<file path="src/rtl/div_scheduler_pkg.sv">
// Shared state encoding and round-robin pick helper for the divider scheduler.
package div_sched_pkg;

    typedef enum logic [1:0] {
        IDLE = 2'd0,
        LOAD = 2'd1,
        RUN  = 2'd2,
        DONE = 2'd3
    } state_t;

    localparam int MAX_REQ = 16;
    localparam int IDX_W   = 4;

    // First set bit at or after rr, wrapping within n requesters.
    // Scanning offsets high-to-low lets the smallest offset win last.
    function automatic logic [IDX_W-1:0] rr_pick(input logic [MAX_REQ-1:0] req,
                                                 input logic [IDX_W-1:0]   rr,
                                                 input int                 n);
        int               idx;
        logic [IDX_W-1:0] i4;
        rr_pick = '0;
        for (int off = MAX_REQ - 1; off >= 0; off--) begin
            if (off < n) begin
                idx = (int'(rr) + off) % n;
                i4  = IDX_W'(idx);
                if (req[i4]) rr_pick = i4;
            end
        end
    endfunction

endpackage

</file>
<file path="src/rtl/div_scheduler_if.sv">
// Requester-side bundle of the divider scheduler: requests in, grant and divided clock out.
interface div_scheduler_if #(
    parameter int NUM_REQ   = 4,
    parameter int DIV_WIDTH = 32,
    parameter int CNT_WIDTH = 8
);
    logic [NUM_REQ-1:0]           req;
    logic [NUM_REQ*DIV_WIDTH-1:0] div_value;
    logic [NUM_REQ*CNT_WIDTH-1:0] edge_count;
    logic [NUM_REQ-1:0]           grant;
    logic                         clk_out;
    logic                         tick;
    logic                         busy;
    logic                         done;
    logic                         abort;

    modport master (
        output req, div_value, edge_count,
        input  grant, clk_out, tick, busy, done, abort
    );

    modport slave (
        input  req, div_value, edge_count,
        output grant, clk_out, tick, busy, done, abort
    );
endinterface

</file>
<file path="src/rtl/div_scheduler_core.sv">
// Shared divider datapath: loadable wrap counter driving a toggle flop.
module div_core #(
    parameter int DIV_WIDTH = 32
) (
    input  logic                 clk_in,
    input  logic                 reset,
    input  logic                 load,
    input  logic                 run,
    input  logic                 clr,
    input  logic [DIV_WIDTH-1:0] d,
    output logic                 clk_out,
    output logic                 tick,
    output logic                 wrap
);
    logic [DIV_WIDTH-1:0] d_q;
    logic [DIV_WIDTH-1:0] cnt;

    // Equality compare keeps D = all-ones legal without an overflow bit.
    assign wrap = run && (cnt == d_q);

    always_ff @(posedge clk_in or posedge reset) begin
        if (reset) begin
            d_q     <= '0;
            cnt     <= '0;
            clk_out <= 1'b0;
            tick    <= 1'b0;
        end else begin
            tick <= 1'b0;
            if (clr) begin
                cnt     <= '0;
                clk_out <= 1'b0;
            end else if (load) begin
                d_q <= d;
                cnt <= '0;
            end else if (run) begin
                if (wrap) begin
                    cnt     <= '0;
                    clk_out <= ~clk_out;
                    tick    <= 1'b1;
                end else begin
                    cnt <= cnt + 1'b1;
                end
            end
        end
    end
endmodule

</file>
<file path="src/rtl/div_scheduler.sv">
// Round-robin owner of one clock divider: grants a requester, runs its edge budget, parks low.
module div_scheduler
    import div_sched_pkg::*;
#(
    parameter int NUM_REQ   = 4,
    parameter int DIV_WIDTH = 32,
    parameter int CNT_WIDTH = 8
) (
    input logic            clk_in,
    input logic            reset,
    div_scheduler_if.slave bus
);
    localparam int SEL_W = (NUM_REQ > 1) ? $clog2(NUM_REQ) : 1;

    state_t               state;
    logic [SEL_W-1:0]     sel;
    logic [SEL_W-1:0]     rr;
    logic [SEL_W-1:0]     sel_next;
    logic [CNT_WIDTH-1:0] e_left;
    logic [NUM_REQ-1:0]   grant_q;
    logic                 done_q;
    logic                 abort_q;
    logic [IDX_W-1:0]     pick_idx;
    logic [DIV_WIDTH-1:0] d_sel;
    logic [CNT_WIDTH-1:0] e_sel;
    logic                 owner_req;
    logic                 drop;
    logic                 wrap;

    assign pick_idx  = rr_pick(MAX_REQ'(bus.req), IDX_W'(rr), NUM_REQ);
    assign d_sel     = bus.div_value[int'(sel)*DIV_WIDTH +: DIV_WIDTH];
    assign e_sel     = bus.edge_count[int'(sel)*CNT_WIDTH +: CNT_WIDTH];
    assign owner_req = bus.req[sel];
    assign sel_next  = (int'(sel) == NUM_REQ - 1) ? '0 : sel + 1'b1;
    // An owner dropping req preempts everything, including a final toggle.
    assign drop      = ((state == LOAD) || (state == RUN)) && !owner_req;

    div_core #(.DIV_WIDTH(DIV_WIDTH)) u_core (
        .clk_in  (clk_in),
        .reset   (reset),
        .load    ((state == LOAD) && owner_req),
        .run     ((state == RUN) && owner_req),
        .clr     (drop || (state == DONE)),
        .d       (d_sel),
        .clk_out (bus.clk_out),
        .tick    (bus.tick),
        .wrap    (wrap)
    );

    always_ff @(posedge clk_in or posedge reset) begin
        if (reset) begin
            state   <= IDLE;
            sel     <= '0;
            rr      <= '0;
            e_left  <= '0;
            grant_q <= '0;
            done_q  <= 1'b0;
            abort_q <= 1'b0;
        end else begin
            done_q  <= 1'b0;
            abort_q <= 1'b0;
            if (drop) begin
                abort_q <= 1'b1;
                grant_q <= '0;
                rr      <= sel_next;
                state   <= IDLE;
            end else begin
                case (state)
                    IDLE: if (|bus.req) begin
                        sel     <= SEL_W'(pick_idx);
                        grant_q <= NUM_REQ'(1) << pick_idx;
                        state   <= LOAD;
                    end
                    LOAD: begin
                        e_left <= (e_sel == '0) ? CNT_WIDTH'(1) : e_sel;
                        state  <= RUN;
                    end
                    RUN: if (wrap) begin
                        e_left <= e_left - CNT_WIDTH'(1);
                        if (e_left == CNT_WIDTH'(1)) begin
                            done_q <= 1'b1;
                            state  <= DONE;
                        end
                    end
                    DONE: begin
                        grant_q <= '0;
                        rr      <= sel_next;
                        state   <= IDLE;
                    end
                    default: state <= IDLE;
                endcase
            end
        end
    end

    assign bus.grant = grant_q;
    assign bus.done  = done_q;
    assign bus.abort = abort_q;
    assign bus.busy  = (state != IDLE);
endmodule

</file>
<file path="src/flat_wrapper.sv">
// flat-port wrapper written by rule: the top's interface ports become plain ports
module div_scheduler_flat import div_sched_pkg::*;
#(
    parameter int NUM_REQ   = 4,
    parameter int DIV_WIDTH = 32,
    parameter int CNT_WIDTH = 8
)
  (clk_in, reset, bus_req, bus_div_value, bus_edge_count, bus_grant, bus_clk_out, bus_tick, bus_busy, bus_done, bus_abort);
  div_scheduler_if #(.NUM_REQ(NUM_REQ), .DIV_WIDTH(DIV_WIDTH), .CNT_WIDTH(CNT_WIDTH)) bus_i ();
  input logic clk_in;
  input logic reset;
  input wire logic [$bits(bus_i.req)-1:0] bus_req;
  input wire logic [$bits(bus_i.div_value)-1:0] bus_div_value;
  input wire logic [$bits(bus_i.edge_count)-1:0] bus_edge_count;
  output wire logic [$bits(bus_i.grant)-1:0] bus_grant;
  output wire logic [$bits(bus_i.clk_out)-1:0] bus_clk_out;
  output wire logic [$bits(bus_i.tick)-1:0] bus_tick;
  output wire logic [$bits(bus_i.busy)-1:0] bus_busy;
  output wire logic [$bits(bus_i.done)-1:0] bus_done;
  output wire logic [$bits(bus_i.abort)-1:0] bus_abort;
  assign bus_i.req = bus_req;
  assign bus_i.div_value = bus_div_value;
  assign bus_i.edge_count = bus_edge_count;
  assign bus_grant = bus_i.grant;
  assign bus_clk_out = bus_i.clk_out;
  assign bus_tick = bus_i.tick;
  assign bus_busy = bus_i.busy;
  assign bus_done = bus_i.done;
  assign bus_abort = bus_i.abort;
  div_scheduler #(.NUM_REQ(NUM_REQ), .DIV_WIDTH(DIV_WIDTH), .CNT_WIDTH(CNT_WIDTH)) u_core (.clk_in(clk_in), .reset(reset), .bus(bus_i));
endmodule
</file>
<file path="config.mk">
export PLATFORM = ihp-sg13g2
export DESIGN_NAME = div_scheduler_flat
export DESIGN_NICKNAME = d
export VERILOG_FILES = /design/src/rtl/div_scheduler_pkg.sv /design/src/rtl/div_scheduler_if.sv /design/src/rtl/div_scheduler_core.sv /design/src/rtl/div_scheduler.sv /design/src/flat_wrapper.sv
export SDC_FILE = /design/constraint.sdc
export NUM_CORES = 1
export LEC_CHECK = 0
export BUFFER_PORTS_ARGS = -buffer_cell sg13g2_buf_2
export CORE_AREA = 20 20 173 237
export CTS_BUF_LIST = sg13g2_buf_4 sg13g2_buf_8
export CTS_CLUSTER_SIZE = 6
export DETAILED_ROUTE_END_ITERATION = 10
export DIE_AREA = 0 0 193 257
export SLEW_MARGIN = 20
export SYNTH_ARGS = -nofsm -noshare
export SYNTH_HDL_FRONTEND = slang
export SYNTH_HIERARCHICAL = 1
export SYNTH_SLANG_ARGS = --single-unit
</file>
<file path="constraint.sdc">
create_clock -name clk_in -period 2.39 [get_ports clk_in]
set_input_delay 0.239 -clock clk_in [delete_from_list [all_inputs] [get_ports clk_in]]
set_output_delay 0.239 -clock clk_in [all_outputs]
set_load 0.02 [all_outputs]
</file>
# Word-level counts from Yosys, hierarchy flattened
# Index checks and enable logic that the tools add are counted.
# totals
register_bits	86
inputBits	166
elab_cells	113
# op_classes
n_addsub	6
n_lt_le_gt_ge	5
eq_ne	11
shifts	3
muxes	45
bitwise	6
n_reduce_logical	26
# ops
op	n
two-way mux 32 bit	4
variable part select 128 x 8 -> 32 bit	1
adder 32 x 1 -> 32 bit, second input constant	1
== test 32 bit	1
variable part select 32 x 6 -> 8 bit	1
two-way mux 4 bit	6
two-way mux 1 bit	18
two-way mux 8 bit	2
case mux 8 bit (2 select lines)	1
< comparator 4 x 5 -> 1 bit, second input constant	3
two-way mux 2 bit	7
AND reduction 3 bit	4
nonzero test 2 bit	5
binary-select mux 1 bit (select 3 bit)	3
== test 8 x 1 -> 1 bit, second input constant	1
zero test 8 bit	1
case mux 2 bit (4 select lines)	1
case mux 4 bit (2 select lines)	1
subtractor 8 x 1 -> 8 bit, second input constant	1
inequality test 3 x 2 -> 1 bit, second input constant	2
nonzero test 3 bit	2
OR reduction 2 bit	3
< comparator 2 x 5 -> 1 bit, second input constant	1
adder 2 x 1 -> 2 bit, second input constant	2
17 further kinds	30

# Longest topological paths before layout
# Gate-level depths: netlist (run 1).
# depth
ltp_word	13
ltp_mapped	14
depth_no_buf	10

# Modules after synthesis
# The synthesis (run 1) kept the hierarchy.
# by_module_without_submodules
module	n_inst	cells_per_inst	area_per_inst_um2
div_core	1	284	5869.5
div_scheduler	1	194	3786.5

# Worst setup path before layout (run 1)
# No wires, ideal clock.
# synth_timing
path_kind	register to register
start	reg u_core.sel[1]
end	reg u_core.e_left[5]
setup_ns	0.122
arrival_ns	1.633
path_slack_ns	0.635
path_stages_with_launch	15
path_buffers	4
cell_sequence	dfrbpq_1 -> buf_4 -> mux4_1 -> buf_4 -> nand2_1 -> inv_1 -> buf_4 -> nand4_1 -> inv_1 -> nand2_1 -> nor2_1 -> o21ai_1 -> buf_4 -> o21ai_1 -> o21ai_1
# synth_via
elab_chain_cells	6
# synth_lines
item	line_no	rtl
from (decl)	div_scheduler.sv:16	logic [SEL_W-1:0] sel;
from (signal assigned)	div_scheduler.sv:70	sel <= SEL_W'(pick_idx);
binary-select mux 1 bit (select 2 bit)	div_scheduler.sv:33	assign owner_req = bus.req[sel];
two-way mux 1 bit (implied by the code)	div_scheduler.sv:33	
logical AND 1 bit	div_scheduler.sv:42	.run ((state == RUN) && owner_req),
logical AND 1 bit	div_scheduler_core.sv:19	assign wrap = run && (cnt == d_q);
net u_core.wrap	div_scheduler.sv:28	logic wrap;
inequality test 2 bit (no source line)	n/a	
AND reduction 3 bit (no source line)	n/a	
to (signal assigned)	div_scheduler.sv:75	e_left <= (e_sel == '0) ? CNT_WIDTH'(1) : e_sel;
to (signal assigned)	div_scheduler.sv:79	e_left <= e_left - CNT_WIDTH'(1);
to (decl)	div_scheduler.sv:19	logic [CNT_WIDTH-1:0] e_left;
# The timed path passes the listed nets, and every way through them passes these cells. The select of a mux whose other input is x is not followed.
# A chain may end at the register's enable or synchronous reset.

# Worst setup path after layout (run 1)
# layout_timing
start	reg u_core.u_core.cnt[19]
end	reg u_core.e_left[4]
# layout_via
elab_chain_cells	4
# layout_lines
item	line_no	rtl
from (decl)	div_scheduler_core.sv:16	logic [DIV_WIDTH-1:0] cnt;
from (signal assigned)	div_scheduler_core.sv:41	cnt <= cnt + 1'b1;
== test 32 bit	div_scheduler_core.sv:19	
logical AND 1 bit	div_scheduler_core.sv:19	
net u_core.wrap	div_scheduler.sv:28	
inequality test 2 bit (no source line)	n/a	
AND reduction 3 bit (no source line)	n/a	
# The timed path passes the listed nets, and every way through them passes these cells.

==> flow_metrics.tcl, run 1 <==
set metrics [dict create \
    status "complete, but fails checks" \
    violations "max-fanout violations" \
    r2r_setup_slack_ps 440 \
    route.detailed.drc 0 \
    worstPathRequired_ps 2500 \
    ctsHtreeMaxLevel 4 \
    synth.cell_area_um2 9660 \
    drive_gt1_share_pct 29.4 \
    cts_setup_buffers 0 \
    grt_max_degree 17 \
    initial_core_util_pct 29.9 \
    drtPass1Iterations 4 \
    grt_usage_pct 6.31 \
    slew_headroom_pct 84.2 \
    synth.distinct_cells 37 \
    synthToLayoutAreaGrowth_pct 21.6 \
    pin_count 175 \
    fin_setup_tns_ps 0 \
    grt_pass1_wl_um 34100 \
    power.density_nw_per_um2 500 \
    cts_resized 0 \
    yosys.area.top_type "dfrbpq_1" \
    ir_drop_uv 5400 \
    tap-cell-count 0 \
    fin_nets 858 \
    dr_total_vias 4470 \
    fmax_mhz 513 \
    p_leak_uw 1.34 \
    tightest_slew_ps 396 \
    regToRegStartpoint "u_core/u_core/cnt[19]" \
    wl_per_cell_um 33.1 \
    port_buffers 174 \
    yosysTopAreaCellShare_pct 43.6 \
    n_antenna_cell 0 \
    rsz0062_at_grt "false" \
    grt_pass1_vias 4631 \
    critPathLaunchType "register" \
    path_class "register to register" \
    wl_metal4_um 680 \
    cp-startpoint "u_core/u_core/cnt[19]" \
    fin_crit_sh_pct 81.6 \
    die_w_um 193 \
    synth-seq-cells 86 \
    stdcell_area_um2 11700 \
    finalMaxSlewViolations 0 \
    yosysMostFrequentCell "dfrbpq_1" \
    hold_depth 2 \
    r2r_cells 11 \
    dp_hpwl_um 19600 \
    min_from "u_core/bus.grant[1]" \
    drv_fanout 1 \
    synth_ff_type "dfrbpq_1" \
    ctsLongestPathBuffers 2 \
    insertion_delay_ps 230 \
    place_congestion 0.578 \
    die_h_um 257 \
    fillCellCount 2077 \
    synth.area.top_cells "dfrbpq_1, mux4_1, mux2_1" \
    die_area_um2 49600 \
    worstPathMaxFanout 8 \
    core.rowCount 56 \
    path_clk_slew_ps 30 \
    min_path_type "register to register" \
    metal3_length_um 8310 \
    gr-total-overflow 0 \
    maxCapViolations 0 \
    top_layer_used "Metal4" \
    syn-num-nets 644 \
    crit_arrival_ps 2060 \
    antenna_found_initial 0 \
    wirelength_metal2_um 14200 \
    synthTopCellsByCount "dfrbpq_1, mux4_1, nor2_1, xnor2_1, mux2_1" \
    finClkSkew_ps 4.25 \
    numCtsBuffers 17 \
    hold_viol_final 0 \
    setup_viol 0 \
    drtIter0Drc 238 \
    post_dp_cell_area_um2 11300 \
    viasPerCell 6.39 \
    ys_seq_area_share_pct 43.6 \
    whs_ps 285 \
    coreArea_um2 32300 \
    hold_buffers 0 \
    timing.rr.end "u_core/e_left[4]" \
    cts_tree "done" \
    syn_inst 478 \
    yosys_warnings 5 \
    routed_wl_um 23200 \
    synthesis.area_per_instance_um2 20.2 \
    clkSinkCount 86 \
    whs_endpoint "u_core/bus.grant[1]" \
    drtAntennaViolNets 0 \
    period_minus_slack_ps 1950 \
    root_buffer "buf_8" \
    end_kind "register" \
]
-- routing by layer --
| layer | track usage, % | vias to the layer above |
|---|---|---|
| Metal3 | 8.46 | 101 |
| Metal2 | 17.8 | 2087 |
| Metal5 | 0 | - |
| Metal4 | 0 | 0 |
| Metal1 | - | 2282 |
-- worst max-delay path: stages, from the launching register on --
cell      delay, ps
dfrbpq_1        230
xnor2_1         120
nand4_1         200
nor4_1          260
nand4_1         210
inv_1            80
nand2_1         120
nor2_1          120
o21ai_1         140
buf_1           170
o21ai_1         120
o21ai_1          60
-- state kept, by name (all words and copies together), names as in the netlist --
register               count
u_core/bus.done            1
u_core/bus.grant           4
u_core/rr                  2
u_core/u_core/d_q         32
u_core/state               2
u_core/sel                 2
u_core/e_left              8
u_core/u_core/tick         1
u_core/bus.abort           1
u_core/u_core/clk_out      1
u_core/u_core/cnt         32
-- per-stage QoR --
stage	util, %	power (uW)	std cells	worst slack (ps)
5_1_grt	36.3	6160	700	177
2_1_floorplan	-	4500	478	635
3_3_place_gp	34.9	5000	673	423
4_1_cts	36.3	5920	700	408
6_report	36.3	5880	700	440
3_5_place_dp	34.9	5020	673	432
-- cells by family after synthesis --
| group | count (synthesis) | synth area share [%] |
|---|---|---|
| buf+inv | 45 | 4.13 |
| flops | 86 | 43.6 |
| simple gates | 165 | 15.7 |
| mux | 75 | 22.6 |
| xor+xnor | 63 | 9.47 |
| compound gates | 44 | 4.55 |
-- worst max path at each step --
| stage | depth (start not counted) | slack, ps | to |
|---|---|---|---|
| floorplan | 14 | 630 | u_core/e_left[5] |
| global placement | 11 | 420 | u_core/e_left[4] |
| detailed placement | 12 | 430 | u_core/e_left[4] |
| CTS | 11 | 410 | u_core/e_left[4] |
| global route | 11 | 180 | u_core/e_left[4] |
| finish | 11 | 440 | u_core/e_left[4] |
-- cell usage in the layout, fill, tap and decap left out --
master	instances
xnor2_1	37
or4_1	1
nor4_1	7
and4_1	4
buf_2	178
inv_1	28
nor2_2	3
o21ai_1	23
buf_8	17
nor3_1	7
or2_1	1
nor2b_2	1
dfrbpq_1	86
nand3b_1	2
a21oi_1	10
mux2_1	34
a22oi_1	4
buf_1	44
nor3_2	2
nand2_1	30
mux4_1	41
nor2_1	39
nand2_2	1
and2_1	7
nor2b_1	7
a21oi_2	2
or3_1	1
nand4_1	21
xor2_1	26
and3_1	2
nor4_2	1
nand2b_1	6
a221oi_1	2
a21o_1	3
or3_2	1
nand3_1	21
-- power breakdown --
part           internal (uW)  switching [uW]
registers               2550             232
clock network            530             374
logic                   1230             953
total                   4320            1560
-- layout make-up --
class / count / area, um2 / area share (%)
Clock buffer: 17 / 401 / 3.41
Sequential cell: 86 / 4210 / 35.9
Inverter: 18 / 98.0 / 0.834
Timing Repair Buffer: 222 / 1930 / 16.5
Clock inverter: 10 / 54.4 / 0.463
Multi-Input combinational cell: 347 / 5040 / 42.9
Power figures use the tool's default switching activity.
==> run 2: changes to the inputs <==
==> constraint.sdc (replaced) <==
create_clock -name clk_in -period 1.7 [get_ports clk_in]
set_input_delay 0.17 -clock clk_in [delete_from_list [all_inputs] [get_ports clk_in]]
set_output_delay 0.17 -clock clk_in [all_outputs]
set_load 0.02 [all_outputs]
==> run 2 against run 1 <==
Net effect: the run still ends with max-fanout violations unresolved; hold slack got worse by 9.8 ps; wire length increased by 2.7%; sequential cell count unchanged; sequential share of layout area decreased by 0.73 points; non-clock buffer count increased by 31; register-to-register slack got worse by 370 ps; maximum frequency increased by 19%; sequential power increased by 41%; combinational power increased by 47%; total power increased by 43%; cell count increased by 4.4%; utilization increased by 1.0 points; largest cell class unchanged.
==> flow_metrics.tcl, run 2 (same netlist as run 1, synthesis figures left out) <==
set metrics [dict create \
    maxCapViolations 0 \
    die_area_um2 49600 \
    grt_pass1_wl_um 34700 \
    finalMaxSlewViolations 0 \
    ctsLongestPathBuffers 2 \
    synthToLayoutAreaGrowth_pct 25.0 \
    path_class "register to register" \
    crit_chain "xnor2_1, nand4_1, nor4_2, nand4_1, buf_2, inv_2, nand2_2, nor2_2, o21ai_1, buf_4, o21ai_1, o21ai_1" \
    slew_headroom_pct 84.4 \
    antenna_found_initial 0 \
    cp_num_cells 12 \
    cp.buffers_inverters 3 \
    grt_pass1_vias 4650 \
    grt_max_degree 17 \
    dr_total_vias 4546 \
    fmax_mhz 612 \
    die_w_um 193 \
    hold_viol_final 0 \
    core.rowCount 56 \
    route.detailed.drc 0 \
    gr-total-overflow 0 \
    setup_viol 0 \
    min_path_type "primary input to register" \
    reg.largest.list "u_core/u_core/cnt x32, u_core/u_core/d_q x32, u_core/e_left x8" \
    drtAntennaViolNets 0 \
    drive_gt1_share_pct 32.6 \
    cts_tree "done" \
    fin_nets 889 \
    drtPass1Iterations 6 \
    place_congestion 0.579 \
    min_from "bus_req[1]" \
    worstPathMaxFanout 8 \
    initial_core_util_pct 29.9 \
    path_clk_slew_ps 30 \
    violations "max-fanout violations" \
    fillCellCount 2028 \
    layout_common_cells "buf_2, dfrbpq_1, buf_1" \
    worstPathRequired_ps 1810 \
    root_buffer "buf_8" \
    insertion_delay_ps 230 \
    routed_wl_um 23800 \
    dp_hpwl_um 20000 \
    viasPerCell 6.22 \
    tap-cell-count 0 \
    cp-startpoint "u_core/u_core/cnt[29]" \
    drv_fanout 1 \
    p_leak_uw 1.33 \
    regToRegStartpoint "u_core/u_core/cnt[29]" \
    post-route-util_pct 37.4 \
    tightest_slew_ps 391 \
    drtIter0Drc 251 \
    pin_count 175 \
    slowest_stage "nand4_1" \
    numCtsBuffers 17 \
    cpMostUsedCell "o21ai_1" \
    power.density_nw_per_um2 698 \
    critPathTopFamily "simple AND/OR/NAND/NOR gates" \
    port_buffers 174 \
    layout_commonest_cell "buf_2" \
    crit_arrival_ps 1740 \
    end_kind "register" \
    hold_depth 5 \
    slowest_delay_ps 230 \
    hold_buffers 0 \
    rsz0062_at_grt "true" \
    critPathLaunchType "register" \
    status "complete, but fails checks" \
    period_minus_slack_ps 1630 \
    ir_drop_uv 5930 \
    finClkSkew_ps 8.81 \
    clkSinkCount 86 \
    ctsHtreeMaxLevel 4 \
    fin_setup_tns_ps 0 \
    whs_ps 275 \
    grt_usage_pct 6.42 \
    die_h_um 257 \
    coreArea_um2 32300 \
    fin_crit_sh_pct 96.1 \
    wl_per_cell_um 32.5 \
    r2r_cells 12 \
    n_antenna_cell 0 \
]
==> run 2: changes by cell type in the layout (fill, tap and decap cells not counted), sizes merged <==
cell / previous run / this run
buf: 239 / 270
==> run 2: path summary, 6_finish.rpt <==
check                                   endpoint  slack, ps
setup / recovery                u_core/e_left[2]         70
hold / removal                     u_core/sel[0]        280
setup reg to reg                u_core/e_left[2]         70
hold reg to reg              u_core/bus.grant[2]        280
max in group asynchronous  u_core/u_core/cnt[29]        880
min in group asynchronous   u_core/u_core/cnt[0]        310
==> run 2: where the power goes <==
group          switching, uW  internal [uW]
Combinational           1410           1810
Clock                    528            745
Sequential               317           3610
Total                   2260           6170
==> run 2: metrics by stage <==
step           area [um2]  instances  setup WS [ps]  total power (uW)
2_1_floorplan        9670        478           5.49              6340
3_3_place_gp        11500        697          -58.5              7110
3_5_place_dp        11500        697          -98.9              7140
4_1_cts             12000        725           1.24              8430
5_1_grt             12100        731          -32.1              8840
6_report            12100        731           67.0              8430
==> run 2: worst reg2reg max path: cells and delay by family, from the launching register on <==
family                    cells  stage delay [ps]
and+or+nand+nor               5              660
buffers and inverters         3              290
xor gates and xnor gates      1              100
DFF                           1              200
AOI/OAI and AO/OA             3              260
==> run 2: area by class of cell <==
type / instances / area [um2] / share of cell area, %
multi-input combinational: 347 / 5070 / 42.0
sequential: 86 / 4240 / 35.1
timing repair buffer: 253 / 2200 / 18.2
clock buffer: 17 / 401 / 3.32
inverter: 18 / 103 / 0.857
clock inverter: 10 / 54.4 / 0.451
==> run 2: layer usage <==
metal   vias up  GRT usage (%)  part of all wire, %  routed length [um]
Metal3       90           8.31                   36                8450
Metal2     2106           18.5                   63               14900
Metal4        4              0                  1.8                 417
Metal1     2346              -                    -                   -
Metal5        -              0                0.025                   6
==> run 2: timing repair <==
item	4_1_cts	5_1_grt
pin swaps	5	21
endpoints found under the setup margin	10	16
resized for setup	2	20
setup buffers	1	6
